--- config.mk ---
export PLATFORM = ihp-sg13g2
export DESIGN_NAME = conversor_bcd_saida
export DESIGN_NICKNAME = d
export VERILOG_FILES = /design/src/rtl/saida_pkg.sv /design/src/rtl/ajuste_bcd.sv /design/src/rtl/conversor_bcd_saida.sv
export SDC_FILE = /design/constraint.sdc
export NUM_CORES = 1
export LEC_CHECK = 0
export ABC_AREA = 1
export BUFFER_PORTS_ARGS = -buffer_cell sg13g2_buf_2
export CORE_MARGIN = 20
export CORE_UTILIZATION = 30
export DETAILED_ROUTE_END_ITERATION = 6
export GPL_TIMING_DRIVEN = 0
export PLACE_DENSITY = 0.45
export SYNTH_ARGS = -nofsm -noshare
export SYNTH_HDL_FRONTEND = slang
export SYNTH_SLANG_ARGS = --single-unit
--- constraint.sdc ---
create_clock -name clock -period 3.9 [get_ports clock]
set_input_delay 0.975 -clock clock [delete_from_list [all_inputs] [get_ports clock]]
set_output_delay 0.975 -clock clock [all_outputs]
set_load 0.02 [all_outputs]
--- src/rtl/saida_pkg.sv ---
// Shared definitions for the OUT-instruction display stage.
//   LARGURA     : width of the captured value and number of conversion shifts
//   DIGITOS     : number of BCD digits produced
//   BCD_W       : width of the BCD accumulator (4 bits per digit)
//   CONT_W      : width of the shift counter
//   LIMITE      : largest value shown numerically
//   COD_APAGADO : digit code for a blank display
//   COD_ERRO    : digit code for "E" (overflow)
//   estado_t    : conversion FSM state encoding
package saida_pkg;

   localparam int LARGURA = 32;
   localparam int DIGITOS = 5;
   localparam int BCD_W   = 4 * DIGITOS;
   localparam int CONT_W  = $clog2(LARGURA);

   localparam logic [LARGURA-1:0] LIMITE      = LARGURA'(99999);
   localparam logic [3:0]         COD_APAGADO = 4'd15;
   localparam logic [3:0]         COD_ERRO    = 4'd14;

   typedef enum logic [1:0] {
      OCIOSO   = 2'd0,
      CONVERTE = 2'd1,
      CONCLUI  = 2'd2
   } estado_t;

endpackage

--- src/rtl/ajuste_bcd.sv ---
// Double-dabble correction for one BCD nibble: adds 3 when the nibble is 5
// or more, so the following left shift carries into the next decimal digit.
//   entrada : nibble before correction
//   saida   : corrected nibble
module ajuste_bcd (
   input  logic [3:0] entrada,
   output logic [3:0] saida
);

   assign saida = (entrada >= 4'd5) ? (entrada + 4'd3) : entrada;

endmodule

--- src/rtl/conversor_bcd_saida.sv ---
// Sequential output stage for the OUT instruction. Captures a 32-bit value on
// an OUT strobe, converts it to five BCD digits by shift-add-3 (one bit per
// clock) and updates all digits at once when the conversion ends.
//   clock       : system clock, rising edge
//   reset       : asynchronous, active-high reset
//   entrada     : value from the OUT datapath
//   controleOUT : OUT strobe, a capture request on every rising edge it is high
//   n1..n5      : units .. ten-thousands digits, registered
//   ocupado     : high while a conversion is in progress
//   pronto      : one-cycle pulse when n1..n5 update
//
// state    | meaning
// ---------+----------------------------------------------------------
// OCIOSO   | idle, waiting for a strobe
// CONVERTE | one correction+shift per clock, LARGURA clocks in total
// CONCLUI  | accumulator holds the result; digits load on leaving edge
module conversor_bcd_saida
   import saida_pkg::*;
(
   input  logic               clock,
   input  logic               reset,
   input  logic [LARGURA-1:0] entrada,
   input  logic               controleOUT,
   output logic [3:0]         n1,
   output logic [3:0]         n2,
   output logic [3:0]         n3,
   output logic [3:0]         n4,
   output logic [3:0]         n5,
   output logic               ocupado,
   output logic               pronto
);

   localparam logic [CONT_W-1:0] CONT_FIM = CONT_W'(LARGURA - 1);

   estado_t estado, estado_prox;

   logic [LARGURA-1:0]       desloc;
   logic [LARGURA-1:0]       espera;
   logic                     pendente;
   logic [BCD_W-1:0]         bcd;
   logic [BCD_W-1:0]         bcd_aj;
   logic [BCD_W+LARGURA-1:0] conc_desl;
   logic                     ovf;
   logic [CONT_W-1:0]        cont;

   logic                     captura;
   logic [LARGURA-1:0]       valor_captura;

   for (genvar i = 0; i < DIGITOS; i++) begin : g_ajuste
      ajuste_bcd u_ajuste (
         .entrada (bcd[4*i +: 4]),
         .saida   (bcd_aj[4*i +: 4])
      );
   end

   // Carries out of the top digit fall off the shift; they can only occur
   // for values above LIMITE, which display the error code anyway.
   assign conc_desl = {bcd_aj, desloc} << 1;

   always_ff @(posedge clock or posedge reset) begin
      if (reset) begin
         estado <= OCIOSO;
      end else begin
         estado <= estado_prox;
      end
   end

   always_comb begin
      estado_prox   = estado;
      captura       = 1'b0;
      valor_captura = entrada;
      ocupado       = 1'b0;
      case (estado)
         OCIOSO: begin
            if (controleOUT) begin
               captura     = 1'b1;
               estado_prox = CONVERTE;
            end
         end
         CONVERTE: begin
            ocupado = 1'b1;
            if (cont == CONT_FIM) begin
               estado_prox = CONCLUI;
            end
         end
         CONCLUI: begin
            // A strobe on this very edge is newer than anything held.
            if (controleOUT) begin
               captura     = 1'b1;
               estado_prox = CONVERTE;
            end else if (pendente) begin
               captura       = 1'b1;
               valor_captura = espera;
               estado_prox   = CONVERTE;
            end else begin
               estado_prox = OCIOSO;
            end
         end
         default: begin
            estado_prox = OCIOSO;
         end
      endcase
   end

   always_ff @(posedge clock or posedge reset) begin
      if (reset) begin
         desloc   <= '0;
         espera   <= '0;
         pendente <= 1'b0;
         bcd      <= '0;
         ovf      <= 1'b0;
         cont     <= '0;
         pronto   <= 1'b0;
         n1       <= COD_APAGADO;
         n2       <= COD_APAGADO;
         n3       <= COD_APAGADO;
         n4       <= COD_APAGADO;
         n5       <= COD_APAGADO;
      end else begin
         pronto <= 1'b0;

         if (captura) begin
            desloc <= valor_captura;
            bcd    <= '0;
            ovf    <= (valor_captura > LIMITE);
            cont   <= '0;
         end else if (estado == CONVERTE) begin
            bcd    <= conc_desl[BCD_W+LARGURA-1:LARGURA];
            desloc <= conc_desl[LARGURA-1:0];
            cont   <= cont + 1'b1;
         end

         if (estado == CONVERTE && controleOUT) begin
            pendente <= 1'b1;
            espera   <= entrada;
         end else if (estado == CONCLUI) begin
            pendente <= 1'b0;
         end

         if (estado == CONCLUI) begin
            pronto <= 1'b1;
            if (ovf) begin
               n1 <= COD_ERRO;
               n2 <= COD_ERRO;
               n3 <= COD_ERRO;
               n4 <= COD_ERRO;
               n5 <= COD_ERRO;
            end else begin
               n1 <= bcd[3:0];
               n2 <= bcd[7:4];
               n3 <= bcd[11:8];
               n4 <= bcd[15:12];
               n5 <= bcd[19:16];
            end
         end
      end
   end

endmodule

# --- After elaboration in Yosys (flattened, before gate mapping) ---
# Index checks and enable logic that the tools add are counted.
totals:
  output_inout_bits: 22
  ff_bits: 114
classes:
  addsub: 6
  magnitude_cmp: 6
  eq_ne: 5
  reduce_logical: 5
  muxes: 32
ops:
  columns: ["cell", "count"]
  rows:
  - ["two-way mux 32 bit", 5]
  - ["two-way mux 20 bit", 2]
  - ["two-way mux 4 bit", 9]
  - ["> comparator 32 x 17 -> 1 bit (second input constant)", 1]
  - [">= comparator 4 x 3 -> 1 bit (second input constant)", 5]
  - ["adder 4 x 2 -> 4 bit (second input constant)", 4]
  - ["two-way mux 5 bit", 2]
  - ["two-way mux 1 bit", 9]
  - ["case mux 2 bit (3 select lines)", 1]
  - ["adder 5 x 1 -> 5 bit (second input constant)", 1]
  - ["equality test 5 bit (second input constant)", 1]
  - ["two-way mux 2 bit", 2]
  - ["inequality test 2 bit (second input constant)", 2]
  - ["nonzero test 2 bit", 2]
  - ["adder 3 x 2 -> 3 bit (second input constant)", 1]
  - ["two-way mux 3 bit", 1]
  - ["equality test 2 x 1 -> 1 bit (second input constant)", 1]
  - ["equality test 2 bit (second input constant)", 1]
  - ["logical NOT 2 bit", 1]
  - ["case mux 1 bit (2 select lines)", 1]
  - ["AND reduction 2 bit", 1]
  - ["logical AND 1 bit", 1]

# --- Logic depth before layout (Yosys ltp) ---
# Gate-level depths: netlist (run 1).
logic_depth:
  depth_word: 4
  mapped_depth: 14
  mapped_depth_nobuf: 12

# --- Hierarchy ---
# A second synthesis (run 1) with hierarchy kept.
hier_totals:
  cells_unflattened: 655
  hier_area_um2: 10056.5
by_module_without_submodules:
  columns: ["mod", "area_per_inst_um2", "instances", "cells_per_inst"]
  rows:
  - ["conversor_bcd_saida", 9385.2, 1, 585]
  - ["ajuste_bcd", 134.3, 5, 14]

# --- Least setup slack after synthesis (run 1) ---
# No wires, ideal clock.
synth_timing:
  path_type: "in2reg"
  startpoint: "in controleOUT"
  endpoint: "reg ovf"
  slack_ns: 2.012
  setup_time_ns: 0.122
  stages: 11
  arrival_ns: 1.765
  path_buffers: 3
  path_cell_list: "buf_8 -> inv_2 -> nand3_1 -> buf_4 -> buf_8 -> o21ai_1 -> nand2_1 -> nor3_2 -> nand2_1 -> nor2_1 -> a21oi_1"
synth_via:
  elab_chain_len: 3
  word_cells_on_any_way: 6
  classes_between: "1 x order compare; 5 x mux"
synth_rtl:
  columns: ["element", "line", "rtl"]
  rows:
  - ["start, declared", "conversor_bcd_saida.sv:23", "input logic controleOUT,"]
  - ["two-way mux 32 bit", "conversor_bcd_saida.sv:88", "if (controleOUT) begin"]
  - ["two-way mux 32 bit", "conversor_bcd_saida.sv:73", "case (estado)"]
  - ["> comparator 32 x 17 -> 1 bit", "conversor_bcd_saida.sv:125", "ovf <= (valor_captura > LIMITE);"]
  - ["end signal, assigned", "conversor_bcd_saida.sv:125", null]
  - ["end, declared", "conversor_bcd_saida.sv:43", "logic ovf;"]
# Several ways; a longest one is shown, not always the timed one.
# A chain may end at the register's enable or synchronous reset.

# --- Worst setup path after layout (run 1) ---
layout_timing:
  startpoint: "reg estado[0]"
  endpoint: "out ocupado"
layout_via:
  elab_chain_len: 2
layout_rtl:
  columns: ["element", "line", "rtl"]
  rows:
  - ["start, declared", "conversor_bcd_saida.sv:35", "estado_t estado, estado_prox;"]
  - ["start signal, assigned", "conversor_bcd_saida.sv:64", "estado <= estado_prox;"]
  - ["equality test 2 x 1 -> 1 bit", "conversor_bcd_saida.sv:73", null]
  - ["two-way mux 1 bit", "conversor_bcd_saida.sv:73", null]
  - ["end, declared", "conversor_bcd_saida.sv:29", "output logic ocupado,"]
# No other way between the ends.

==> metrics, run 1 <==
Util after Layout=0.385; unrepaired setup endpoints after global routing=false; maximum VDD drop=5.31 mV; Lkg Pwr=1310 nW; CTS Buffer Depth=3; WL final=23800 um; share of the yosys chip area belonging to registers=0.563; multi-input combinational cell area=3390 sq um; # H-tree levels=5; IO buf count=55; clk slew on worst S/H paths=0.02 ns; gr ovfl total=0; antenna-violating nets left=0; DRT iter0 DRCs=219; Skew-Pair Late Insertion Delay=0.37 ns; Slew Viols, Final=0; synthesized instance count=643; Period minus WS final=2.44 ns; fill count=2056; vias post-DR=4816; Yosys reg bits=114; final worst path period share=0.627; Post-Syn Area=9920 sq um; PD cells=309 nW/um^2; fin worst setup slack=1.46 ns; core area=32200 sq um; CTS Root Cell=buf_8; Starting Density=0.308; CP Max Fanout=8; num tapcells=0; Hold WC Path Type=flip-flop to flip-flop; Die Ht=222 um; mean post-synth cell area=15.4 sq um; register area=5580 sq um; gpl congestion=0.497; Die ar.=49200 sq um; Worst Path Arrival=1.47 ns; Synth-to-Final Area Change=25.2%; max-fanout violation count=1; Hold Slack=0.287 ns; cts hold-fix bufs=0; Rel. slew slack=0.885; fmax=0.409 GHz; ant diodes=0; cell taking the most area after synthesis=dfrbpq_1; most frequent cells in the layout=o21ai_1 (122), dfrbpq_1 (114), inv_1 (112); status=finished with violations; final hold vios=0; Clock Skew=0.00395 ns; commonest non-fill, non-tap cell in the layout=o21ai_1; CP required=2.92 ns; Post-route DRC=0; DP Worst Slack=1.13 ns; total CTS buffers=49; CTS tree=done; synth warn=1; post-synth top area share=0.563; CTS sink cnt=114; PostCTS Resize Cnt=0; 1st-pass router iterations=4; antenna violations before repair=0; largest net degree at the start of global routing=17; post-CTS setup buffers=0; worst slew pin tran=0.288 ns; DIE WIDTH=222 um; Setup CP Type=flip-flop to output port; number of global-route vias before repair=5233; Layout Nets=842; Tot Pwr=3.84 mW; synth top area cells=dfrbpq_1 (56%), o21ai_1 (11%), nand2_1 (8.0%); max cap viols=0; Critical Path End Type=output port; CP Launch Type=flip-flop; FP Rows=47; wire length per cell=29.1 um; dpl hpwl=18300 um; final setup fails=0; failing checks=max-fanout violations; I/O pins=57; Vias/cell=5.88; first-pass GRT wire length=36400 um; Total GRT Usage=0.0670; synth unique cells=19; share of cells above drive strength 1=0.155; Syn Nets=678
==> state kept, by name (all words and copies together) (netlist names) <==
name	flops
bcd	20
cont	5
desloc	32
espera	32
estado	2
n1	4
n2	4
n3	4
n4	4
n5	4
ovf	1
pendente	1
pronto	1
==> cell type report <==
class,instances,area share
multi-input cells,390,0.273
repair buffers,113,0.0741
clock inverters,14,0.00613
flip-flops and latches,114,0.450
clock buffers,49,0.121
plain buffers,39,0.0318
inverters,100,0.0441
==> report_power, final <==
part	switching [mW]	internal [mW]	total (mW)
clock	0.480	1.22	1.71
sequential	0.0531	1.75	1.80
combinational	0.208	0.124	0.332
==> cell families (layout without fill, tap and decap cells) <==
group | after synthesis | after routing | share of synthesized area
AO/OA/AOI/OAI | 198 | 198 | 0.190
flip-flops | 114 | 114 | 0.563
buffers and inverters | 139 | 315 | 0.0951
AND/OR/NAND/NOR | 192 | 192 | 0.151
==> critical path, stage by stage, from the launching register on <==
cell      delay [ns]
dfrbpq_1        0.20
inv_1           0.06
nor2_1          0.06
buf_2           0.13
buf_2           0.13
buf_1           0.13
buf_1           0.22
buf_2           0.16
==> synth_stat cells (all sizes together) <==
cell    instances
a21o           15
a21oi          39
a22oi          22
buf            39
dfrbpq        114
inv           100
nand2         109
nand2b          3
nand3          33
nand4           3
nor2           36
nor3            8
o21ai         122
==> metrics by stage <==
stage,setup TNS [ns],area (sq um),instances
floorplan,0,9920,643
global placement,-17.95,10400,698
detailed placement,0,10800,756
CTS,0,12400,819
global route,0,12400,819
finish,0,12400,819
==> metal layers <==
layer	wire length [um]	track usage
Metal5	0	0
Metal3	10400	0.108
Metal4	627	0
Metal2	12700	0.166
==> worst paths after layout <==
kind / cells after the start / from / slack [ns] / end
min reg2reg: 2 / espera[4] / 0.29 / espera[4]
max reg2reg: 15 / estado[1] / 1.84 / ovf
max in group asynchronous: 6 / reset / 2.07 / n4[1]
min: 2 / espera[4] / 0.29 / espera[4]
min in group asynchronous: 4 / reset / 1.23 / n4[3]
max: 7 / estado[0] / 1.46 / ocupado
No activity file was read; power rests on OpenSTA's default activity.
==> inputs of run 2 (changes only) <==
Settings changed: ABC_AREA 1 to 0.
Clock period 3.9 ns to 2.5 ns, I/O delays scaled along.
==> run 2 against run 1 <==
Against the previous run:
- the run still ends with max-fanout violations unresolved
- via count shrank 6.0%
- register-to-register slack lost 1.4 ns
- final cell count shrank 11%
- synthesized cell count shrank 13%
- critical path type unchanged
- highest routed layer is now Metal5
==> metrics, run 2 <==
status=finished with violations; failing checks=max-fanout violations; WL Metal2=11600 um (-8.6%); design area=12800 sq um (+3.0%); WL final=23200 um (-2.5%); num tapcells=0 (unchanged); dpl hpwl=17500 um (-4.6%); first-pass GRT wire length=34700 um (-4.6%); total CTS buffers=49 (unchanged); antenna-violating nets left=0 (unchanged); Layout Nets=750 (-11%); register area=5580 sq um (unchanged); commonest non-fill, non-tap cell in the layout=dfrbpq_1; PostCTS Resize Cnt=0 (unchanged); cell taking the most area after synthesis=dfrbpq_1; ant diodes=0 (unchanged); I/O pins=57 (unchanged); Lkg Pwr=1390 nW (+6.0%); Vias/cell=6.23 (+5.9%); setup total negative slack=0 ns (unchanged); gpl congestion=0.501 (+0.62%); cts hold-fix bufs=0 (unchanged); CTS tree=done; most frequent cells in the layout=dfrbpq_1 (114), buf_1 (73), o21ai_1 (71); post-CTS setup buffers=0 (unchanged); CTS Root Cell=buf_8; final worst path period share=0.915; Hold WC Path Type=flip-flop to flip-flop; Rel. slew slack=0.873 (-0.0123); Synth-to-Final Area Change=23.8%; CP Max Fanout=8 (unchanged); Critical Path End Type=output port; Metal3 routed WL=10800 um (+3.6%); IO buf count=55 (unchanged); final hold vios=0 (unchanged); fmax=0.437 GHz; Largest regs=desloc (32), espera (32), bcd (20); 1st-pass router iterations=4 (unchanged); fin worst setup slack=0.214 ns (-1.24 ns); synthesized instance count=557 (-13%); fill count=2116 (+2.9%); commonest register cell after synthesis=dfrbpq_1; share of cells above drive strength 1=0.197 (+0.0416); Synth top cells by count=dfrbpq_1 (114), o21ai_1 (71), mux2_1 (52); unrepaired setup endpoints after global routing=false; DRT iter0 DRCs=189 (-14%); worst slew pin tran=0.319 ns (+0.0309 ns); number of global-route vias before repair=4770 (-8.8%); Post-route DRC=0 (unchanged); wire length per cell=31.9 um (+9.8%); vias post-DR=4529 (-6.0%); max cap viols=0 (unchanged); post-synth top area share=0.541 (-0.0225); PD cells=582 nW/um^2 (+88%); final setup fails=0 (unchanged); synth top area cells=dfrbpq_1 (54%), mux2_1 (9.1%), o21ai_1 (6.2%); clk slew on worst S/H paths=0.02 ns (about the same); CTS Buffer Depth=3 (unchanged); max-fanout violation count=1 (unchanged); largest net degree at the start of global routing=17 (unchanged); WL Metal4=705 um (+12%); Placed Area=11200 sq um (+3.4%); Syn Nets=592 (-13%); Starting Density=0.307 (-0.000406); # H-tree levels=5 (unchanged); Skew-Pair Late Insertion Delay=0.37 ns (about the same); Yosys reg bits=114 (unchanged); CTS sink cnt=114 (unchanged); Clock Skew=0.00734 ns (+0.00339 ns); Setup CP Type=flip-flop to output port; multi-input combinational cell area=3850 sq um (+13%); Total GRT Usage=0.0615 (-0.00547); Slew Viols, Final=0 (unchanged); Die Ht=226 um (+1.7%); Post-Syn Area=10300 sq um (+4.2%); Period minus WS final=2.29 ns; CP required=1.88 ns (-1.04 ns); DIE WIDTH=226 um (+1.7%); most common cell in the netlist=dfrbpq_1; antenna violations before repair=0 (unchanged); synth warn=1 (unchanged); Die ar.=50900 sq um (+3.4%); DP Worst Slack=-0.148 ns (-1.28 ns); gr ovfl total=0 (unchanged); synth unique cells=36 (+17); CP Launch Type=flip-flop; maximum VDD drop=8.81 mV (+66%); share of the yosys chip area belonging to registers=0.541 (-0.0225); core area=33600 sq um (+4.3%); FP Rows=48 (+2.1%); mean post-synth cell area=18.6 sq um (+20%); Worst Path Arrival=1.66 ns (+0.19 ns)
==> run 2: changes by cell type after synthesis, moves of 8 or more <==
cell / delta
nand2_1: -83
nor4_1: +8
nand3_1: -19
nand3b_1: +12
nor2_1: +9
inv_1: -61
mux2_1: +52
nor2b_1: +15
o21ai_1: -51
==> run 2: power breakdown <==
part / total [mW] / internal (mW) / switching (mW)
Combinational: 1.24 / 0.596 / 0.645
Clock: 2.66 / 1.91 / 0.747
Sequential: 3.55 / 3.32 / 0.226
==> run 2: final cells by class <==
class / instances / share of cell area
Sequential cell: 114 / 0.437
Clock inverter: 14 / 0.00596
Timing Repair Buffer: 107 / 0.0685
Buffer: 47 / 0.0522
Inverter: 40 / 0.0184
Multi-Input combinational cell: 356 / 0.301
Clock buffer: 49 / 0.118
==> run 2: worst max-delay path, cell delays in order (launching register included) <==
cell      delay (ns)
dfrbpq_1        0.25
nand2b_1        0.11
buf_8           0.09
buf_1           0.23
inv_4           0.10
buf_1           0.12
buf_1           0.23
buf_2           0.17
==> run 2: logic make-up (layout without fill, tap and decap cells) <==
logic type / Yosys count / in the layout / share of synthesized area
multiplexers: 55 / 55 / 0.0971
AO/OA/AOI/OAI: 144 / 144 / 0.137
flip-flops: 114 / 114 / 0.541
AND/OR/NAND/NOR: 149 / 149 / 0.127
buffers and inverters: 87 / 257 / 0.0873
XOR/XNOR: 8 / 8 / 0.0112
==> run 2: through the flow <==
stage	utilization	hold WS (ns)	power [mW]	instances
after floorplan	-	0.262	4.43	557
after global placement	0.322	0.275	4.73	612
after detailed placement	0.333	0.283	4.80	664
after CTS	0.381	0.292	7.48	727
after global routing	0.381	0.308	7.76	727
final	0.381	0.291	7.44	727
==> run 2: metal layers <==
layer / global-route usage / part of all wire
Metal4: 0.00258 / 0.030
Metal3: 0.105 / 0.47
Metal2: 0.143 / 0.50
Metal5: 0 / 0.0013
==> run 2: path summary, 6_finish.rpt <==
| check | end | depth (start not counted) | startpoint | slack (ns) |
|---|---|---|---|---|
| setup reg to reg | desloc[18] | 12 | estado[0] | 0.40 |
| min in group asynchronous | desloc[14] | 4 | reset | 0.80 |
| setup / recovery | ocupado | 7 | estado[0] | 0.21 |
| max in group asynchronous | n2[2] | 6 | reset | 1.10 |
| hold reg to reg | desloc[2] | 2 | desloc[2] | 0.29 |
| hold / removal | desloc[2] | 2 | desloc[2] | 0.29 |
==> inputs of run 3 (changes only) <==
--- a/config.mk
+++ b/config.mk
@@ -12,5 +12,5 @@
 export DETAILED_ROUTE_END_ITERATION = 6
 export GPL_TIMING_DRIVEN = 0
-export PLACE_DENSITY = 0.45
+export PLACE_DENSITY = 0.46
 export SYNTH_ARGS = -nofsm -noshare
 export SYNTH_HDL_FRONTEND = slang
==> constraint.sdc (replaced) <==
create_clock -name clock -period 2 [get_ports clock]
set_input_delay 0.5 -clock clock [delete_from_list [all_inputs] [get_ports clock]]
set_output_delay 0.5 -clock clock [all_outputs]
set_load 0.1 [all_outputs]
==> run 3 against run 2 <==
Against the previous run:
- the flow still finishes with violations (max-fanout violations)
- sequential share of layout area fell by 0.085 points
- via count is 1.4% lower
- clock skew grew 0.0042 ns
- utilization rose by 0.086 points
- final cell count down 0.14%
- global-route usage decreased by 0.072 points
- non-clock buffer count is 1 lower
- flip-flop and latch count stayed put
- first-iteration DRC count decreased by 10%
- sequential power up 25%
- critical path type unchanged
- critical endpoint unchanged
- largest cell class unchanged
==> metrics, run 3 (synthesis gave the netlist of run 2 again) <==
status=finished with violations; failing checks=max-fanout violations; vias post-DR=4467 (-1.4%); fmax=0.534 GHz; max incr delay on CP=0.20 ns (-0.05 ns); Critical path origin=estado[1]; CP required=1.50 ns (-0.38 ns); CTS tree=done; Die Ht=226 um (unchanged); antenna violations before repair=0 (unchanged); final setup fails=0 (unchanged); first-pass GRT wire length=34400 um (-0.91%); # H-tree levels=5 (unchanged); Period minus WS final=1.87 ns; design area=12800 sq um (+0.23%); CTS Root Cell=buf_8; Placed Area=11200 sq um (about the same); Total GRT Usage=0.0608 (-0.000719); Starting Density=0.307 (unchanged); Worst Path Arrival=1.37 ns (-0.29 ns); Hold WC Path Type=flip-flop to flip-flop; Clock Skew=0.0116 ns (+0.00421 ns); most frequent cells in the layout=dfrbpq_1 (113), o21ai_1 (71), buf_1 (67); reg-to-reg slack, setup=0.29 ns (-0.11 ns); critical path buffer and inverter count=6 (unchanged); commonest non-fill, non-tap cell in the layout=dfrbpq_1; PD cells=734 nW/um^2 (+26%); max-fanout violation count=1 (unchanged); antenna-violating nets left=0 (unchanged); Slew Viols, Final=0 (unchanged); DIE WIDTH=226 um (unchanged); Critical R2R Launch=estado[1]; Post-route DRC=0 (unchanged); Layout Nets=749 (-0.13%); gr ovfl total=0 (unchanged); fin cells=726 (-0.14%); largest net degree at the start of global routing=17 (unchanged); Critical Path, Cell by Cell=nand2b_1 > buf_8 > buf_4 > inv_4 > buf_1 > buf_4 > buf_8; CTS Buffer Depth=3 (unchanged); Vias/cell=6.15 (-1.2%); Synth-to-Final Area Change=24.1%; Critical Path End Type=output port; num tapcells=0 (unchanged); WL final=22700 um (-2.1%); Die ar.=50900 sq um (unchanged); dpl hpwl=17200 um (-1.5%); CP Launch Type=flip-flop; number of global-route vias before repair=4775 (+0.10%); placed cell count=663 (-0.15%); worst slew pin tran=0.288 ns (-0.0308 ns); wire length per cell=31.3 um (-2.0%); DRT iter0 DRCs=170 (-10%); CP Max Fanout=8 (unchanged); core area=33600 sq um (unchanged); Util after Layout=0.381 (+0.000864); hold_sp=espera[19]; IO buf count=55 (unchanged); Top Family by Delay on Critical Path=buffers and inverters; slowest cell on the critical path=dfrbpq_1; maximum VDD drop=13.9 mV (+58%); I/O pins=57 (unchanged); final hold vios=0 (unchanged); unrepaired setup endpoints after global routing=false; 1st-pass router iterations=4 (unchanged); FP Rows=48 (unchanged); Skew-Pair Late Insertion Delay=0.37 ns (about the same); Lkg Pwr=1390 nW (about the same); max cap viols=0 (unchanged); CTS sink cnt=114 (unchanged); final worst path period share=0.936; share of cells above drive strength 1=0.205 (+0.00854); fill count=2117 (+0.047%); Largest regs=desloc (32), espera (32), bcd (20); Rel. slew slack=0.885 (+0.0123); gpl congestion=0.501 (about the same); total CTS buffers=49 (unchanged); Setup CP Type=flip-flop to output port; ant diodes=0 (unchanged); clk slew on worst S/H paths=0.02 ns (about the same)
[run 3: cell count changes in the layout (fill, tap and decap cells not counted), sizes merged]
cell  previous run  this run
buf            203       202
[run 3: what timing repair did]
item | CTS | global route
setup endpoints to repair | 9 | 3
cloned | 0 | 0
gates resized for setup | 8 | 2
hold buffers | 0 | 0
setup buffers | 0 | 0
[run 3: worst paths after layout]
path	to	cells past startpoint
worst min register to register	espera[19]	2
worst max register to register	desloc[12]	11
worst min-delay path	espera[19]	2
max in group asynchronous	espera[6]	6
min in group asynchronous	espera[31]	4
worst max-delay path	ocupado	7
[run 3: layout make-up]
cell class	count	area [sq um]	area share
Clock inverter	14	76.2	0.00594
Inverter	40	236	0.0184
Clock buffer	49	1500	0.117
Sequential cell	114	5590	0.436
Buffer	47	668	0.0521
Timing Repair Buffer	106	904	0.0705
Multi-Input combinational cell	356	3850	0.300
[run 3: routing by layer]
metal / track usage / routed length, um / vias up
Metal1: - / - / 2341
Metal3: 0.103 / 10600 / 86
Metal5: 0 / 0 / -
Metal2: 0.144 / 11300 / 2040
Metal4: 0.00103 / 775 / 0
[run 3: power breakdown]
| group | total, mW | internal, mW | switching [mW] |
|---|---|---|---|
| sequential | 4.43 | 4.15 | 0.279 |
| combinational | 1.66 | 0.758 | 0.897 |
| clock | 3.32 | 2.39 | 0.934 |
| total | 9.41 | 7.30 | 2.11 |
[run 3: worst register-to-register path, stage delays in order, from the launching register on]
cell and delay, ns:
dfrbpq_1 0.22, nand2_2 0.18, inv_4 0.06, and2_2 0.13, buf_16 0.08, buf_2 0.17, buf_16 0.12, buf_2 0.17
buf_16 0.12, buf_2 0.14, a21oi_1 0.10, o21ai_1 0.10
[run 3: per-stage QoR]
stage	setup TNS (ns)	total power [mW]	worst slack, ns	hold slack (ns)
after global placement	-21.29	6.00	-0.242	0.276
final	0	9.41	0.127	0.285
after floorplan	0	5.63	0.293	0.262
after CTS	0	9.46	0.0326	0.288
after global routing	0	9.81	0.0270	0.277
after detailed placement	-8.32	6.10	-0.539	0.281
